<file path="config.mk">
export PLATFORM = ihp-sg13g2
export DESIGN_NAME = imem_loader
export DESIGN_NICKNAME = d
export VERILOG_FILES = /design/src/rtl/imem_loader_pkg.sv /design/src/rtl/imem_loader_byte_packer.sv /design/src/rtl/imem_loader.sv
export SDC_FILE = /design/constraint.sdc
export NUM_CORES = 1
export LEC_CHECK = 0
export ABC_AREA = 1
export BUFFER_PORTS_ARGS = -buffer_cell sg13g2_buf_4
export CAP_MARGIN = 0
export CORE_ASPECT_RATIO = 1.1
export CORE_UTILIZATION = 35
export CTS_CLUSTER_SIZE = 8
export DETAILED_ROUTE_END_ITERATION = 10
export PLACE_DENSITY = 0.6
export SLEW_MARGIN = 15
export SYNTH_ARGS = -nofsm -noshare
export SYNTH_HDL_FRONTEND = slang
export SYNTH_HIERARCHICAL = 1
export SYNTH_SLANG_ARGS = --single-unit
</file>
<file path="constraint.sdc">
create_clock -name clk -period 4.3 [get_ports clk]
set_input_delay 1.075 -clock clk [delete_from_list [all_inputs] [get_ports clk]]
set_output_delay 1.075 -clock clk [all_outputs]
set_load 0.02 [all_outputs]
</file>
<file path="src/rtl/imem_loader_pkg.sv">
// Shared types and constants for the instruction-memory boot loader.
package imem_loader_pkg;

    // Loader control states.
    typedef enum logic [2:0] {
        ST_IDLE,
        ST_HDR,
        ST_DATA,
        ST_DONE,
        ST_ERR
    } state_t;

    // Header is a 32-bit little-endian word count.
    localparam int HDR_BYTES  = 4;
    // Each instruction word arrives as four little-endian bytes.
    localparam int WORD_BYTES = 4;
    // Width of the byte-within-word index.
    localparam int IDX_W      = $clog2(WORD_BYTES);

    // True when the given byte index is the final byte of a group of n bytes.
    function automatic logic is_last_byte(input logic [IDX_W-1:0] idx, input int n);
        return idx == IDX_W'(n - 1);
    endfunction

endpackage

</file>
<file path="src/rtl/imem_loader_byte_packer.sv">
// Little-endian byte-to-word assembler shared by header and data phases.
module byte_packer
    import imem_loader_pkg::*;
(
    input  logic             clk,
    input  logic             rst,
    input  logic             accept,
    input  logic [7:0]       byte_in,
    input  logic [IDX_W-1:0] idx,
    output logic [31:0]      word,
    output logic             word_full
);

    logic [31:0] asm_q;

    // Shift each accepted byte in from the top so the first byte ends up in bits [7:0].
    // NOTE: sequential state uses non-blocking assignments so every register samples pre-edge values.
    always_ff @(posedge clk or posedge rst) begin
        if (rst) begin
            asm_q <= '0;
        end else if (accept) begin
            asm_q <= {byte_in, asm_q[31:8]};
        end
    end

    // The complete word is visible combinationally while its last byte is being accepted,
    // so the consumer can register it on the same edge.
    assign word      = {byte_in, asm_q[31:8]};
    assign word_full = accept && is_last_byte(idx, WORD_BYTES);

endmodule

</file>
<file path="src/rtl/imem_loader.sv">
// Boot-time loader: length-prefixed byte stream -> 32-bit instruction memory writes.
module imem_loader
    import imem_loader_pkg::*;
#(
    parameter int          ARRAY_SIZE = 100,
    parameter logic [31:0] BASE_ADDR  = 32'h0
) (
    input  logic        clk,
    input  logic        rst,
    input  logic        start,
    input  logic        byte_valid,
    input  logic [7:0]  byte_data,
    output logic        byte_ready,
    output logic        we,
    output logic [31:0] waddr,
    output logic [31:0] wdata,
    output logic        cpu_hold,
    output logic        done,
    output logic        error
);

    localparam logic [31:0] MAX_WORDS = 32'(ARRAY_SIZE);

    state_t           state, state_nxt;
    logic [IDX_W-1:0] byte_idx;
    logic [31:0]      word_idx;
    logic [31:0]      word_cnt;
    logic             in_load;
    logic             accept;
    logic             enter_hdr;
    logic             last_word;
    logic [31:0]      asm_word;
    logic             word_full;

    // Stream is consumed only while loading; derived from state alone to keep the
    // handshake free of combinational loops.
    assign in_load    = (state == ST_HDR) || (state == ST_DATA);
    assign byte_ready = in_load;
    assign cpu_hold   = in_load;
    assign accept     = byte_valid && byte_ready;
    assign last_word  = (word_idx == (word_cnt - 32'd1));

    byte_packer u_packer (
        .clk       (clk),
        .rst       (rst),
        .accept    (accept),
        .byte_in   (byte_data),
        .idx       (byte_idx),
        .word      (asm_word),
        .word_full (word_full)
    );

    // State register.
    always_ff @(posedge clk or posedge rst) begin
        if (rst) begin
            state <= ST_IDLE;
        end else begin
            state <= state_nxt;
        end
    end

    // Next-state decode and status outputs.
    // NOTE: every output gets a default first so no path leaves it unassigned and infers a latch.
    always_comb begin
        state_nxt = state;
        enter_hdr = 1'b0;
        done      = 1'b0;
        error     = 1'b0;
        case (state)
            ST_IDLE: begin
                if (start) begin
                    state_nxt = ST_HDR;
                    enter_hdr = 1'b1;
                end
            end
            ST_HDR: begin
                if (word_full) begin
                    if (asm_word == 32'd0) begin
                        state_nxt = ST_DONE;
                    end else if (asm_word > MAX_WORDS) begin
                        state_nxt = ST_ERR;
                    end else begin
                        state_nxt = ST_DATA;
                    end
                end
            end
            ST_DATA: begin
                if (word_full && last_word) begin
                    state_nxt = ST_DONE;
                end
            end
            ST_DONE: begin
                done = 1'b1;
                if (start) begin
                    state_nxt = ST_HDR;
                    enter_hdr = 1'b1;
                end
            end
            ST_ERR: begin
                error = 1'b1;
                if (start) begin
                    state_nxt = ST_HDR;
                    enter_hdr = 1'b1;
                end
            end
            default: begin
                state_nxt = ST_IDLE;
            end
        endcase
    end

    // Byte index, word index and latched header word count.
    always_ff @(posedge clk or posedge rst) begin
        if (rst) begin
            byte_idx <= '0;
            word_idx <= '0;
            word_cnt <= '0;
        end else if (enter_hdr) begin
            byte_idx <= '0;
            word_idx <= '0;
        end else if (accept) begin
            byte_idx <= byte_idx + 1'b1;
            if (word_full && (state == ST_HDR)) begin
                word_cnt <= asm_word;
            end
            if (word_full && (state == ST_DATA)) begin
                word_idx <= word_idx + 32'd1;
            end
        end
    end

    // Registered write port: one-cycle strobe, address/data hold until the next write.
    always_ff @(posedge clk or posedge rst) begin
        if (rst) begin
            we    <= 1'b0;
            waddr <= '0;
            wdata <= '0;
        end else begin
            we <= 1'b0;
            if (word_full && (state == ST_DATA)) begin
                we    <= 1'b1;
                waddr <= BASE_ADDR + {word_idx[29:0], 2'b00};
                wdata <= asm_word;
            end
        end
    end

endmodule

</file>
# --- Word level (Yosys, flattened, before mapping) ---
# Index checks and enable logic that the tools add are counted.
op_classes:
  add_sub_neg: 3
  n_mul: 0
  n_div: 0
  order_cmp: 1
  eq_ne: 9
  shift: 0
  mux: 16
  n_bitwise: 1
  n_reduce_logical: 14
ops:
  columns: ["cell", "n"]
  rows:
  - ["2-to-1 mux 32 bit", 3]
  - ["adder 32 x 1 -> 32 bit (second input constant)", 1]
  - ["== test 32 bit", 1]
  - ["greater-than comparator 32 x 7 -> 1 bit (second input constant)", 1]
  - ["zero test 32 bit", 1]
  - ["subtractor 32 x 1 -> 32 bit (second input constant)", 1]
  - ["2-to-1 mux 3 bit", 5]
  - ["case mux 3 bit (3 select lines)", 1]
  - ["== test 3 x 2 -> 1 bit (second input constant)", 2]
  - ["AND reduction 3 bit", 2]
  - ["logical AND 1 bit", 5]
  - ["2-to-1 mux 1 bit", 5]
  - ["2-to-1 mux 2 bit", 2]
  - ["!= test 2 x 1 -> 1 bit (second input constant)", 2]
  - ["nonzero test 2 bit", 2]
  - ["== test 3 x 1 -> 1 bit (second input constant)", 1]
  - ["== test 3 bit (second input constant)", 1]
  - ["zero test 3 bit", 1]
  - ["OR reduction 3 bit", 1]
  - ["adder 2 x 1 -> 2 bit (second input constant)", 1]
  - ["== test 2 bit (second input constant)", 1]
  - ["!= test 2 bit (second input constant)", 1]
  - ["AND reduction 2 bit", 1]
  - ["logical OR 1 bit", 1]
  - ["NOT 1 bit", 1]
totals:
  ff_bits: 164
  latchBits: 0
  ram_bits: 0
  romBits: 0
  inputBits: 12
  output_inout_bits: 69
  wordCells: 52
  n_memories: 0

# --- Longest topological paths before layout ---
# Gate-level depths: netlist of the first run.
logic_depth:
  depth_word: 8
  ltp_mapped: 27
  mapped_depth_nobuf: 26

# --- Cells and area by module ---
# Netlist of the first run, hierarchy kept.
by_module_without_submodules:
  columns: ["module", "instances", "cells_each", "area_each_um2", "seq_area_each_um2"]
  rows:
  - ["imem_loader", 1, 743, 11552.2, 6466.5]
  - ["byte_packer", 1, 113, 2135.5, 1175.7]

# --- Worst setup path after synthesis of the first run ---
# Ideal clock, no wire load.
synth_path:
  path_type: "reg-to-reg"
  start: "register word_cnt[1]"
  end: "register state[0]"
  setup_ns: 0.118
  arrival_ns: 2.911
  required_ns: 4.182
  slack_ns: 1.271
  path_stages_with_launch: 23
  path_buffers: 0
  period_less_slack_ns: 3.029
  cell_sequence: "dfrbpq_1 -> nor2_2 -> nand4_1 -> nor3_2 -> nand4_1 -> nor3_2 -> nand4_1 -> nor3_2 -> nand4_1 -> nor3_2 -> nand4_1 -> nor3_2 -> nand3_1 -> nor2_2 -> nand3_1 -> nand2_1 -> nand2_2 -> nor2_2 -> nand2_2 -> nand2_2 -> nand2_2 -> nand2_2 -> nand2_2"
synth_between:
  elab_chain_len: 5
synth_lines:
  columns: ["item", "line_no", "rtl"]
  rows:
  - ["from (decl)", "imem_loader.sv:27", "logic [31:0] word_cnt;"]
  - ["from (signal assigned)", "imem_loader.sv:124", "word_cnt <= asm_word;"]
  - ["subtractor 32 x 1 -> 32 bit", "imem_loader.sv:41", "assign last_word = (word_idx == (word_cnt - 32'd1));"]
  - ["== test 32 bit", "imem_loader.sv:41", null]
  - ["logical AND 1 bit", "imem_loader.sv:88", "if (word_full && last_word) begin"]
  - ["!= test 2 x 1 -> 1 bit (no line)", null, null]
  - ["AND reduction 3 bit (no line)", null, null]
  - ["to (signal assigned)", "imem_loader.sv:58", "state <= state_nxt;"]
  - ["to (decl)", "imem_loader.sv:24", "state_t state, state_nxt;"]
# Every way passes these cells.
# A chain may end at the register's enable or synchronous reset.

# --- Final worst setup path of the first run ---
layout_path:
  start: "register word_cnt[1]"
  end: "register state[1]"
# Same word-level chain as after synthesis.

==> results of run 1 <==
metal layers:
layer	vias up	part of all wire	GRT usage
Metal5	-	0	0
Metal4	0	0.015	0
Metal3	51	0.46	0.1026
Metal1	3150	-	-
Metal2	2557	0.52	0.1506
worst max-delay path, cell delays in order (launching register included):
cell and delay [ps]:
dfrbpq_1 190, nor2_2 100, nand4_1 240, nor3_2 180
nand4_1 290, nor3_2 190, nand4_1 260, nor3_2 180
nand4_1 260, nor3_2 180, nand4_1 260, nor3_2 200
nand3_1 180, nor2_2 100, nand2_2 70, nand3_1 60
nand2_2 60, nor2_2 60, nand2_2 50, nand2_2 60
nand2_2 90, nand2_2 50, nand2_2 40
power by group through the flow:
stage	clock [mW]	sequential (mW)	combinational, mW
6_report	1.58	2.24	0.776
2_1_floorplan	0	2.23	0.668
3_3_place_gp	0	2.26	0.768
4_1_cts	1.61	2.24	0.785
5_1_grt	1.67	2.26	0.872
3_5_place_dp	0	2.26	0.784
stage by stage:
stage | worst slack, ps | hold slack [ps] | power, mW
6_report | 819.3 | 283.6 | 4.603
5_1_grt | 360.8 | 302.3 | 4.803
4_1_cts | 757.0 | 288.8 | 4.634
3_5_place_dp | 806.3 | 282.0 | 3.042
3_3_place_gp | 981.3 | 278.5 | 3.024
2_1_floorplan | 761.4 | 267.9 | 2.901
state kept, by name, indices dropped and copies added, names as in the netlist:
signal          count
wdata              32
word_cnt           32
word_idx           32
waddr              30
u_packer/asm_q     24
state               3
byte_idx            2
we                  1
final cells by class:
type | count | area [sq um] | area share
multi-input combinational | 543 | 4941 | 0.3013
timing repair buffer | 143 | 1613 | 0.09837
inverter | 116 | 660.4 | 0.04028
clock buffer | 49 | 1504 | 0.09173
tie | 2 | 14.52 | 0.0008853
sequential | 156 | 7642 | 0.4661
clock inverter | 4 | 21.77 | 0.001328
kinds of logic after synthesis:
kind of cell / synth area share
AND/OR/NAND/NOR: 0.2336
buffers and inverters: 0.08020
multiplexers: 0.003977
flip-flops: 0.5583
AO/OA/AOI/OAI: 0.07993
other: 0.0005302
XOR/XNOR: 0.04348
Yosys cell counts:
library cell,instances,area share
nor3_2,5,0.0060
inv_16,1,0.0025
nand3b_1,1,0.00093
nand2_2,51,0.041
nor4_1,11,0.0087
inv_1,115,0.046
dfrbpq_1,156,0.56
buf_1,35,0.019
nor3_1,40,0.027
nor2b_1,1,0.00066
nand4_1,8,0.0064
buf_16,3,0.0099
a21oi_1,71,0.047
nand2b_1,2,0.0013
and2_1,4,0.0027
mux2_1,3,0.0040
o21ai_1,47,0.031
a22oi_1,1,0.00079
nand2_1,117,0.062
a21o_1,1,0.00093
nor2_2,4,0.0032
xnor2_1,41,0.043
tielo,1,0.00053
buf_8,2,0.0034
nor2_1,112,0.059
nand3_1,23,0.015
final timing paths:
kind / startpoint / slack (ps) / cells after the start / to
worst max-delay path: word_cnt[1] / 820 / 22 / state[1]
worst min-delay path: u_packer/asm_q[15] / 280 / 2 / u_packer/asm_q[15]
worst max register to register: word_cnt[1] / 820 / 22 / state[1]
worst min register to register: u_packer/asm_q[15] / 280 / 2 / u_packer/asm_q[15]
max in group asynchronous: rst / 2300 / 6 / word_idx[25]
min in group asynchronous: rst / 1020 / 2 / u_packer/asm_q[12]
cell usage in the layout, fill, tap and decap left out, drive strengths merged:
cell type  instances
a21o               1
a21oi             71
a22oi              1
and2               4
buf              192
dfrbpq           156
inv              120
mux2               3
nand2            168
nand2b             2
nand3             23
nand3b             1
nand4              8
nor2             116
nor2b              1
nor3              45
nor4              11
o21ai             47
tielo              2
xnor2             41
==> summary.txt, run 1 <==
Worst setup path
  • Critical Path AT: between 3000 and 4000 ps
  • CP Launch Type: register
  • Worst Path Max Fanout: 5
  • Setup Crit Path Kind: register to register
  • CP endpoint kind: register
  • WP data required: between 4000 and 5000 ps

Route
  • Vias per inst: 5.684
  • Routed via count: 5758
  • WL Metal4: ~370 um
  • Metal3 wire length: 11180 um
  • Iteration-0 DRC Markers: 257
  • Remaining DRCs: 0
  • Metal2 wire length: 12740 um
  • Remaining antenna violation count: 0
  • DR WL/cell: 23.98 um
  • Drt first pass iters: 4
  • Routed WL: 24300 um

Clocking
  • Cts bufs inserted: 49
  • Clock latency at the later pin of the worst-skew pair: 370 ps
  • Post-CTS Hold Fix Bufs: 0
  • Clock tree buffer depth: 3
  • Clock Sinks: 156
  • Setup Fix Bufs, Post-CTS: 0
  • Htree depth: 5
  • Worst-path clk slew: about 20 ps
  • CTS root buf: buf_8
  • Cts repair resizes: 0
  • CTS tree: done

Power
  • Internal: 3.566 mW
  • Flop pwr share: 0.487
  • Leak: 1471 nW
  • PwrDens: 280.7 nW/um^2
  • Worst VDD drop: 4.892 mV
  • Power share of the combinational group: 0.169
  • Clock network fraction of design power: 0.344
  • Sw frac: 0.2250
  • Psw: 1.036 mW

GRT
  • Largest net degree at the start of global routing: 17
  • Tot GR Track Use: 0.06200
  • Initial antenna violation count: 0
  • First-pass GRT wire length: 39050 um
  • GRT Residual Overflow: 0
  • Vias in the first global route: 6077

Layout
  • Layout net count: between 1000 and 1500
  • Share of cells above drive strength 1: 0.1876
  • Finished Cell Area: 16400 sq um
  • Area Growth Syn to Fin: 19.79%
  • FILL cells: ~2400
  • Diode count: 0
  • Layout Utilization: 0.4269
  • Fin cells: 1013

Logic synthesis
  • Netlist cell types: 26
  • Synthesis Warnings: 4
  • Syn avg cell area: about 16 sq um
  • #FFs+latches synth: 156
  • Register area share after synthesis: 0.5583
  • Mapped Area: 13690 sq um
  • Synthesized netlist cell count: 856

Job
  • Max Cap Violations: 0

Outcome
  • Status: finished with violations
  • Failing checks: max-fanout violations

Floorplan
  • Die height: 242.4 um
  • I/O Pins: ~80
  • Tap cells: 0
  • CORE AREA: 38410 sq um
  • Initial Util: 0.3564
  • DIE WIDTH: around 220 um
  • Die ar.: 54190 sq um
  • Row count: between 50 and 60

Placed design
  • DP Area: 14870 sq um
  • PortBufs: 78
  • Final HPWL DP: 19130 um
  • Final GP Congestion: 0.4877
  • Placed insts: between 900 and 1000

Timing
  • Sum Neg Setup Slack: 0 ps
  • Final Hold Vio Count: 0
  • RSZ-0062 raised after global routing: false
  • Final worst path period share: 0.8095
  • Clock Skew: 6.224 ps
  • Post-layout minimum cycle time: approximately 3500 ps
  • Max-fanout violation count: 1
  • Final Max Tran Viols: 0
  • Final setup viols: 0
  • Slew headroom: 0.8609
  • Worst-margin pin slew: 348.8 ps
  • Achievable frequency: around 290 MHz

Min path
  • Hold crit path type: register to register
Power figures use the tool's default switching activity.
==> run 2, diff against run 1 <==
Settings changed: ABC_AREA 1 to 0.
Clock period 4.3 ns to 3.5 ns, I/O delays scaled along.
==> run 2 against run 1 <==
  * The run still ends with max-fanout violations unresolved
  * Routed wire length decreased by 4.1%
  * Critical path type unchanged
  * Via count decreased by 14%
  * Sequential share of layout area about the same
  * Design area about the same
  * Cell count decreased by 21%
  * Non-clock buffer count decreased by 2
  * Worst setup slack improved by 180 ps
  * Power increased by 23%
  * Highest routed layer unchanged
==> summary.txt, run 2 <==
Route
  • Metal2 wire length: 11590 um (-9.0%)
  • DR WL/cell: 28.97 um (+21%)
  • WL Metal4: 297 um (-21%)
  • Iteration-0 DRC Markers: 201 (-22%)
  • Routed WL: 23300 um (-4.1%)
  • Metal3 wire length: 11400 um (+2.0%)
  • Vias per inst: 6.129 (+7.8%)
  • Routed via count: 4928 (-14%)
  • Remaining antenna violation count: 0 (unchanged)
  • Drt first pass iters: 4 (unchanged)
  • Remaining DRCs: 0 (unchanged)

Logic synthesis
  • Cell type with the largest total area after synthesis: dfrbpq_1
  • #FFs+latches synth: 156 (unchanged)
  • Post-synthesis simple-gate area fraction: 0.1513 (-0.08226)
  • Netlist cell types: 36 (+38%)
  • Post-synthesis xor/xnor area fraction: 0.06135 (+0.01788)
  • Synthesized netlist cell count: 662 (-23%)
  • Mapped Area: 13960 sq um (+2.0%)
  • Largest family of logic cells by synthesized area: multiplexers
  • Count leader, synth: dfrbpq_1
  • Syn avg cell area: 21.08 sq um (+32%)
  • Compound-cell area share of the yosys netlist: 0.02248 (-0.05745)
  • Top_reg_cell synth: dfrbpq_1
  • Synthesis Warnings: 4 (unchanged)
  • Top cells by area, synth: dfrbpq_1 (55%), mux2_1 (15%), xnor2_1 (3.5%)
  • Proportion of synthesized area in mux cells: 0.1605 (+0.1566)
  • Register area share after synthesis: 0.5475 (-0.01081)
  • Post-synth top cells: dfrbpq_1 (156), mux2_1 (118), nor2_1 (53)
  • Share of the synthesized area in the top cell type: 0.5475 (-0.01081)

Floorplan
  • Die ar.: 55100 sq um (+1.7%)
  • DIE WIDTH: 225.4 um (+0.83%)
  • Initial Util: 0.3532 (-0.003173)
  • I/O Pins: 81 (unchanged)
  • Tap cells: 0 (unchanged)
  • Die height: 244.5 um (+0.84%)
  • CORE AREA: 39520 sq um (+2.9%)
  • Row count: 55 (+1.9%)

Power
  • Worst VDD drop: 2.693 mV (-45%)
  • Leak: 1556 nW (+5.8%)
  • Sw frac: 0.2042 (-0.02076)
  • Internal: 4.499 mW (+26%)
  • Flop pwr share: 0.530 (+0.043)
  • Clock network fraction of design power: 0.344 (about the same)
  • Overall power: 5.656 mW (+23%)
  • Power share of the combinational group: 0.126 (-0.043)
  • Psw: 1.155 mW (+12%)
  • PwrDens: 344.9 nW/um^2 (+23%)

Clocking
  • Clock Sinks: 156 (unchanged)
  • Clock tree buffer depth: 3 (unchanged)
  • Cts bufs inserted: 49 (unchanged)
  • Post-CTS Hold Fix Bufs: 0 (unchanged)
  • Cts repair resizes: 0 (unchanged)
  • Worst-path clk slew: 30 ps (about the same)
  • CTS root buf: buf_8
  • CTS tree: done
  • Setup Fix Bufs, Post-CTS: 0 (unchanged)
  • Clock latency at the later pin of the worst-skew pair: 370 ps (about the same)
  • Htree depth: 5 (unchanged)

Timing
  • Final worst path period share: 0.7141 (-0.09541)
  • Final Max Tran Viols: 0 (unchanged)
  • Final setup viols: 0 (unchanged)
  • RSZ-0062 raised after global routing: false
  • Slew headroom: 0.7888 (-0.07206)
  • Worst hold slack: 316.0 ps (+32.35 ps)
  • Sum Neg Setup Slack: 0 ps (unchanged)
  • Post-layout minimum cycle time: 2499 ps (-981.5 ps)
  • Max-fanout violation count: 1 (unchanged)
  • Final Hold Vio Count: 0 (unchanged)
  • Clock Skew: 4.842 ps (-1.382 ps)
  • Worst-margin pin slew: 529.5 ps (+180.7 ps)
  • Achievable frequency: 400.1 MHz (+39%)

Min path
  • Hold crit path type: register to register

Layout
  • Most common cell after layout, fill and taps aside: dfrbpq_1
  • Largest regs: wdata x32, word_cnt x32, word_idx x32
  • Layout net count: 814 (-20%)
  • Share of cells above drive strength 1: 0.1816 (-0.005970)
  • Highest-count cells in the layout ignoring fill and taps: dfrbpq_1 (156), mux2_1 (118), buf_4 (78), buf_1 (61), nor2_1 (53)
  • Area Growth Syn to Fin: 17.50%
  • Diode count: 0 (unchanged)

Worst setup path
  • Critical Path, Cell by Cell: buf_1 -> nand2_1 -> a21oi_1 -> and2_1 -> and3_1 -> nand2b_2 -> nor4_2 -> nand4_1 -> nor3_2 -> and3_1 -> nand4_1 -> xor2_1 -> nor2_1
  • WP data required: 3750 ps (-800 ps)
  • Worst Path Max Fanout: 7 (+2)
  • Setup Crit Path Kind: register to register
  • CP endpoint kind: register
  • Crit path max-delay cell type: nand4_1
  • Slowest stage delay, CP: 290 ps (about the same)
  • Critical Path AT: 2750 ps (-980 ps)
  • CP Launch Type: register

GRT
  • Largest net degree at the start of global routing: 17 (unchanged)
  • Initial antenna violation count: 0 (unchanged)
  • Vias in the first global route: 5306 (-13%)
  • GRT Residual Overflow: 0 (unchanged)
  • First-pass GRT wire length: 36450 um (-6.7%)
  • Tot GR Track Use: 0.05794 (-0.004065)

Placed design
  • PortBufs: 78 (unchanged)
  • Final HPWL DP: 17780 um (-7.0%)
  • Final GP Congestion: 0.4914 (+0.76%)

Outcome
  • Failing checks: max-fanout violations
  • Status: finished with violations

Job
  • Max Cap Violations: 0 (unchanged)
-- run 2: changes by cell type after synthesis, moves of 26 or more --
cell | before | now
mux2_1 | 3 | 118
nand2_2 | 51 | 1
nor2_1 | 112 | 53
inv_1 | 115 | 16
o21ai_1 | 47 | 21
a21oi_1 | 71 | 7
nand2_1 | 117 | 33
-- run 2: logic make-up after synthesis --
group / count (synthesis)
mux: 123
buf+inv: 69
simple gates: 221
compound gates: 33
other cells: 1
flops: 156
xor+xnor: 59
-- run 2: layout make-up --
type | count | area, sq um
Fill cell | 2348 | 23120
Sequential cell | 156 | 7642
Multi-Input combinational cell | 436 | 5523
Timing Repair Buffer | 141 | 1608
Clock buffer | 49 | 1504
Inverter | 16 | 87.09
Clock inverter | 4 | 21.77
Tie cell | 2 | 14.52
-- run 2: worst paths after layout --
check	slack, ps	depth (start not counted)	endpoint	start
worst max-delay path	1000	13	word_idx[28]	state[0]
worst min-delay path	320	1	waddr[8]	waddr[8]
worst max register to register	1000	13	word_idx[28]	state[0]
worst min register to register	320	1	waddr[8]	waddr[8]
max in group asynchronous	1830	6	waddr[24]	rst
min in group asynchronous	760	2	u_packer/asm_q[17]	rst
-- run 2: per-stage QoR --
stage / worst slack, ps / area, sq um / util / std cells
5_1_grt: 741.6 / 16400 / 0.4150 / 804
6_report: 1001 / 16400 / 0.4150 / 804
4_1_cts: 990.6 / 16400 / 0.4150 / 804
2_1_floorplan: 161.4 / 13970 / - / 663
3_3_place_gp: 804.1 / 14870 / 0.3764 / 751
3_5_place_dp: 775.2 / 14870 / 0.3764 / 751
-- run 2: metal layers --
metal	GRT usage	part of all wire
Metal2	0.1329	0.50
Metal3	0.1019	0.49
Metal4	0	0.013
Metal5	0	0
-- run 2: worst max-delay path: cells and delay by family, from the launching register on --
family	cells	cell delay [ps]
simple gates	10	1680
flops	1	250
compound gates	1	170
buf+inv	1	150
xor+xnor	1	130
-- run 2: power by group through the flow --
stage	Combinational, mW	Clock (mW)	Sequential [mW]
finish	0.712	1.95	3.00
global route	0.787	2.05	3.03
CTS	0.715	1.97	3.00
detailed placement	0.712	0	3.02
global placement	0.705	0	3.02
floorplan	0.659	0	2.91
==> run 3, diff against run 2 <==
Clock period 3.5 ns to 2.4 ns, I/O delays scaled along.
==> run 3 against run 2 <==
  * The flow still finishes with violations (max-fanout violations)
  * Count of clock-buffer cells in the layout stayed put
  * Sequential share of layout area is 0.051 points lower
  * Cell count is 0.12% lower
  * Utilization hardly changed
  * Routed wire length is 0.36% lower
  * Clock power is 45% higher
  * Die area stayed put
  * First-iteration DRC count is 20% lower
  * Largest power group unchanged
  * Clock skew hardly changed
==> summary.txt, run 3 (synthesis gave the netlist of run 2 again) <==
Floorplan
  • DIE WIDTH: 225.4 um (unchanged)
  • Initial Util: 0.3532 (unchanged)
  • Die height: 244.5 um (unchanged)
  • Die ar.: 55100 sq um (unchanged)
  • CORE AREA: 39520 sq um (unchanged)
  • Row count: 55 (unchanged)
  • Tap cells: 0 (unchanged)
  • I/O Pins: 81 (unchanged)

Route
  • Drt first pass iters: 4 (unchanged)
  • Routed WL: 23210 um (-0.36%)
  • DR WL/cell: 28.90 um (-0.24%)
  • Remaining antenna violation count: 0 (unchanged)
  • Iteration-0 DRC Markers: 160 (-20%)
  • Remaining DRCs: 0 (unchanged)
  • Vias per inst: 6.168 (+0.63%)
  • Routed via count: 4953 (+0.51%)

Worst setup path
  • Critical Path, Cell by Cell: nand2_1 -> a21oi_2 -> and2_1 -> and3_1 -> nand2b_2 -> nor4_2 -> nand4_1 -> buf_2 -> nor3_2 -> and3_1 -> nand4_1 -> xor2_1 -> nor2_1
  • Register-to-register setup slack: 250 ps (-750 ps)
  • CP Launch Type: register
  • Slowest stage delay, CP: 250 ps (-40 ps)
  • Critical Path AT: 2390 ps (-360 ps)
  • Worst Path Max Fanout: 8 (+1)
  • CP endpoint kind: register
  • Setup Crit Path Kind: register to register
  • Crit path max-delay cell type: dfrbpq_1
  • CP bufs+invs: 1 (unchanged)
  • WP data required: 2650 ps (-1100 ps)
  • Top Family by Delay on Critical Path: simple AND/OR/NAND/NOR gates

Power
  • PwrDens: 501.6 nW/um^2 (+45%)
  • Worst VDD drop: 8.142 mV (+200%)
  • Power share of the combinational group: 0.127 (about the same)
  • Psw: 1.670 mW (+45%)
  • Leak: 1558 nW (+0.13%)
  • Overall power: 8.235 mW (+46%)
  • Internal: 6.564 mW (+46%)
  • Sw frac: 0.2027 (-0.001485)
  • Flop pwr share: 0.530 (about the same)
  • Clock network fraction of design power: 0.343 (about the same)

Timing
  • Sum Neg Setup Slack: 0 ps (unchanged)
  • Final worst path period share: 0.8943 (+0.1802)
  • Worst-margin pin slew: 397.0 ps (-132.4 ps)
  • RSZ-0062 raised after global routing: false
  • Clock Skew: 4.541 ps (-0.3018 ps)
  • Slew headroom: 0.8417 (+0.05282)
  • Post-layout minimum cycle time: 2146 ps (-352.9 ps)
  • Achievable frequency: 465.9 MHz (+16%)
  • Max-fanout violation count: 1 (unchanged)
  • Final Hold Vio Count: 0 (unchanged)
  • Final Max Tran Viols: 0 (unchanged)
  • Final setup viols: 0 (unchanged)

Placed design
  • PortBufs: 78 (unchanged)
  • Final HPWL DP: 17910 um (+0.72%)
  • Final GP Congestion: 0.4960 (+0.94%)

GRT
  • Initial antenna violation count: 0 (unchanged)
  • Tot GR Track Use: 0.05771 (-0.0002291)
  • Metal3 Use GR: 0.1005 (-0.001421)
  • GR Layer Usage Metal2: 0.1337 (+0.0008106)
  • Grt Metal4 use: 0 (unchanged)
  • Largest net degree at the start of global routing: 17 (unchanged)
  • Vias in the first global route: 5277 (-0.55%)
  • First-pass GRT wire length: 36190 um (-0.69%)
  • Top Usage Layer GRT: Metal2
  • GRT Residual Overflow: 0 (unchanged)

Layout
  • FILL cells: 2338 (-0.43%)
  • Share of cells above drive strength 1: 0.1930 (+0.01143)
  • Highest-count cells in the layout ignoring fill and taps: dfrbpq_1 (156), mux2_1 (118), buf_4 (79), nor2_1 (53), buf_1 (53)
  • Layout net count: 813 (-0.12%)
  • Most common cell after layout, fill and taps aside: dfrbpq_1
  • Sequential cell area: 7642 sq um (unchanged)
  • Largest regs: wdata x32, word_cnt x32, word_idx x32
  • Area Growth Syn to Fin: 17.63%
  • Diode count: 0 (unchanged)
  • Area occupied by multi-input gates: 5528 sq um (about the same)

Clocking
  • CTS root buf: buf_8
  • CTS tree: done
  • Cts repair resizes: 0 (unchanged)
  • Post-CTS Hold Fix Bufs: 0 (unchanged)
  • Setup Fix Bufs, Post-CTS: 0 (unchanged)
  • Worst-path clk slew: 30 ps (about the same)
  • Clock Sinks: 156 (unchanged)
  • Clock latency at the later pin of the worst-skew pair: 370 ps (about the same)
  • Htree depth: 5 (unchanged)
  • Cts bufs inserted: 49 (unchanged)
  • Clock tree buffer depth: 3 (unchanged)

Outcome
  • Status: finished with violations
  • Failing checks: max-fanout violations

Job
  • Max Cap Violations: 0 (unchanged)

Min path
  • Hold crit path type: register to register
run 3: cell types whose count changed in the layout (fill, tap and decap cells not counted), sizes merged:
cell	delta
buf	-1
run 3: final cells by class:
class                           count  share of cell area
Clock buffer                       49             0.09161
Clock inverter                      4            0.001326
Inverter                           16            0.005415
Multi-Input combinational cell    436              0.3367
Sequential cell                   156              0.4655
Tie cell                            2           0.0008841
Timing Repair Buffer              140             0.09857
run 3: path summary, 6_finish.rpt:
path,startpoint,to,depth (start not counted)
max in group asynchronous,rst,word_idx[25],5
worst min-delay path,waddr[10],waddr[10],1
worst max register to register,state[0],word_idx[28],13
min in group asynchronous,rst,state[0],2
worst max-delay path,state[0],word_idx[28],13
worst min register to register,waddr[10],waddr[10],1
run 3: routing by layer:
layer,wire (um),vias up
Metal5,0,-
Metal4,182,0
Metal3,11410,46
Metal2,11620,2211
Metal1,-,2696
run 3: per-stage QoR:
stage	util	hold WS [ps]	instances	setup slack (ps)	instance area, sq um
global placement	0.3769	311.8	750	143.2	14890
detailed placement	0.3769	312.5	750	97.41	14890
CTS	0.4155	320.3	803	254.1	16420
floorplan	-	292.5	663	40.93	13970
finish	0.4155	317.1	803	253.7	16420
global route	0.4155	325.8	803	44.76	16420
run 3: power by group through the flow:
stage	Combinational [mW]	Clock [mW]	Sequential (mW)
floorplan	0.964	0	4.24
global placement	1.04	0	4.40
detailed placement	1.04	0	4.41
CTS	1.05	2.86	4.38
global route	1.15	2.98	4.43
finish	1.05	2.82	4.37
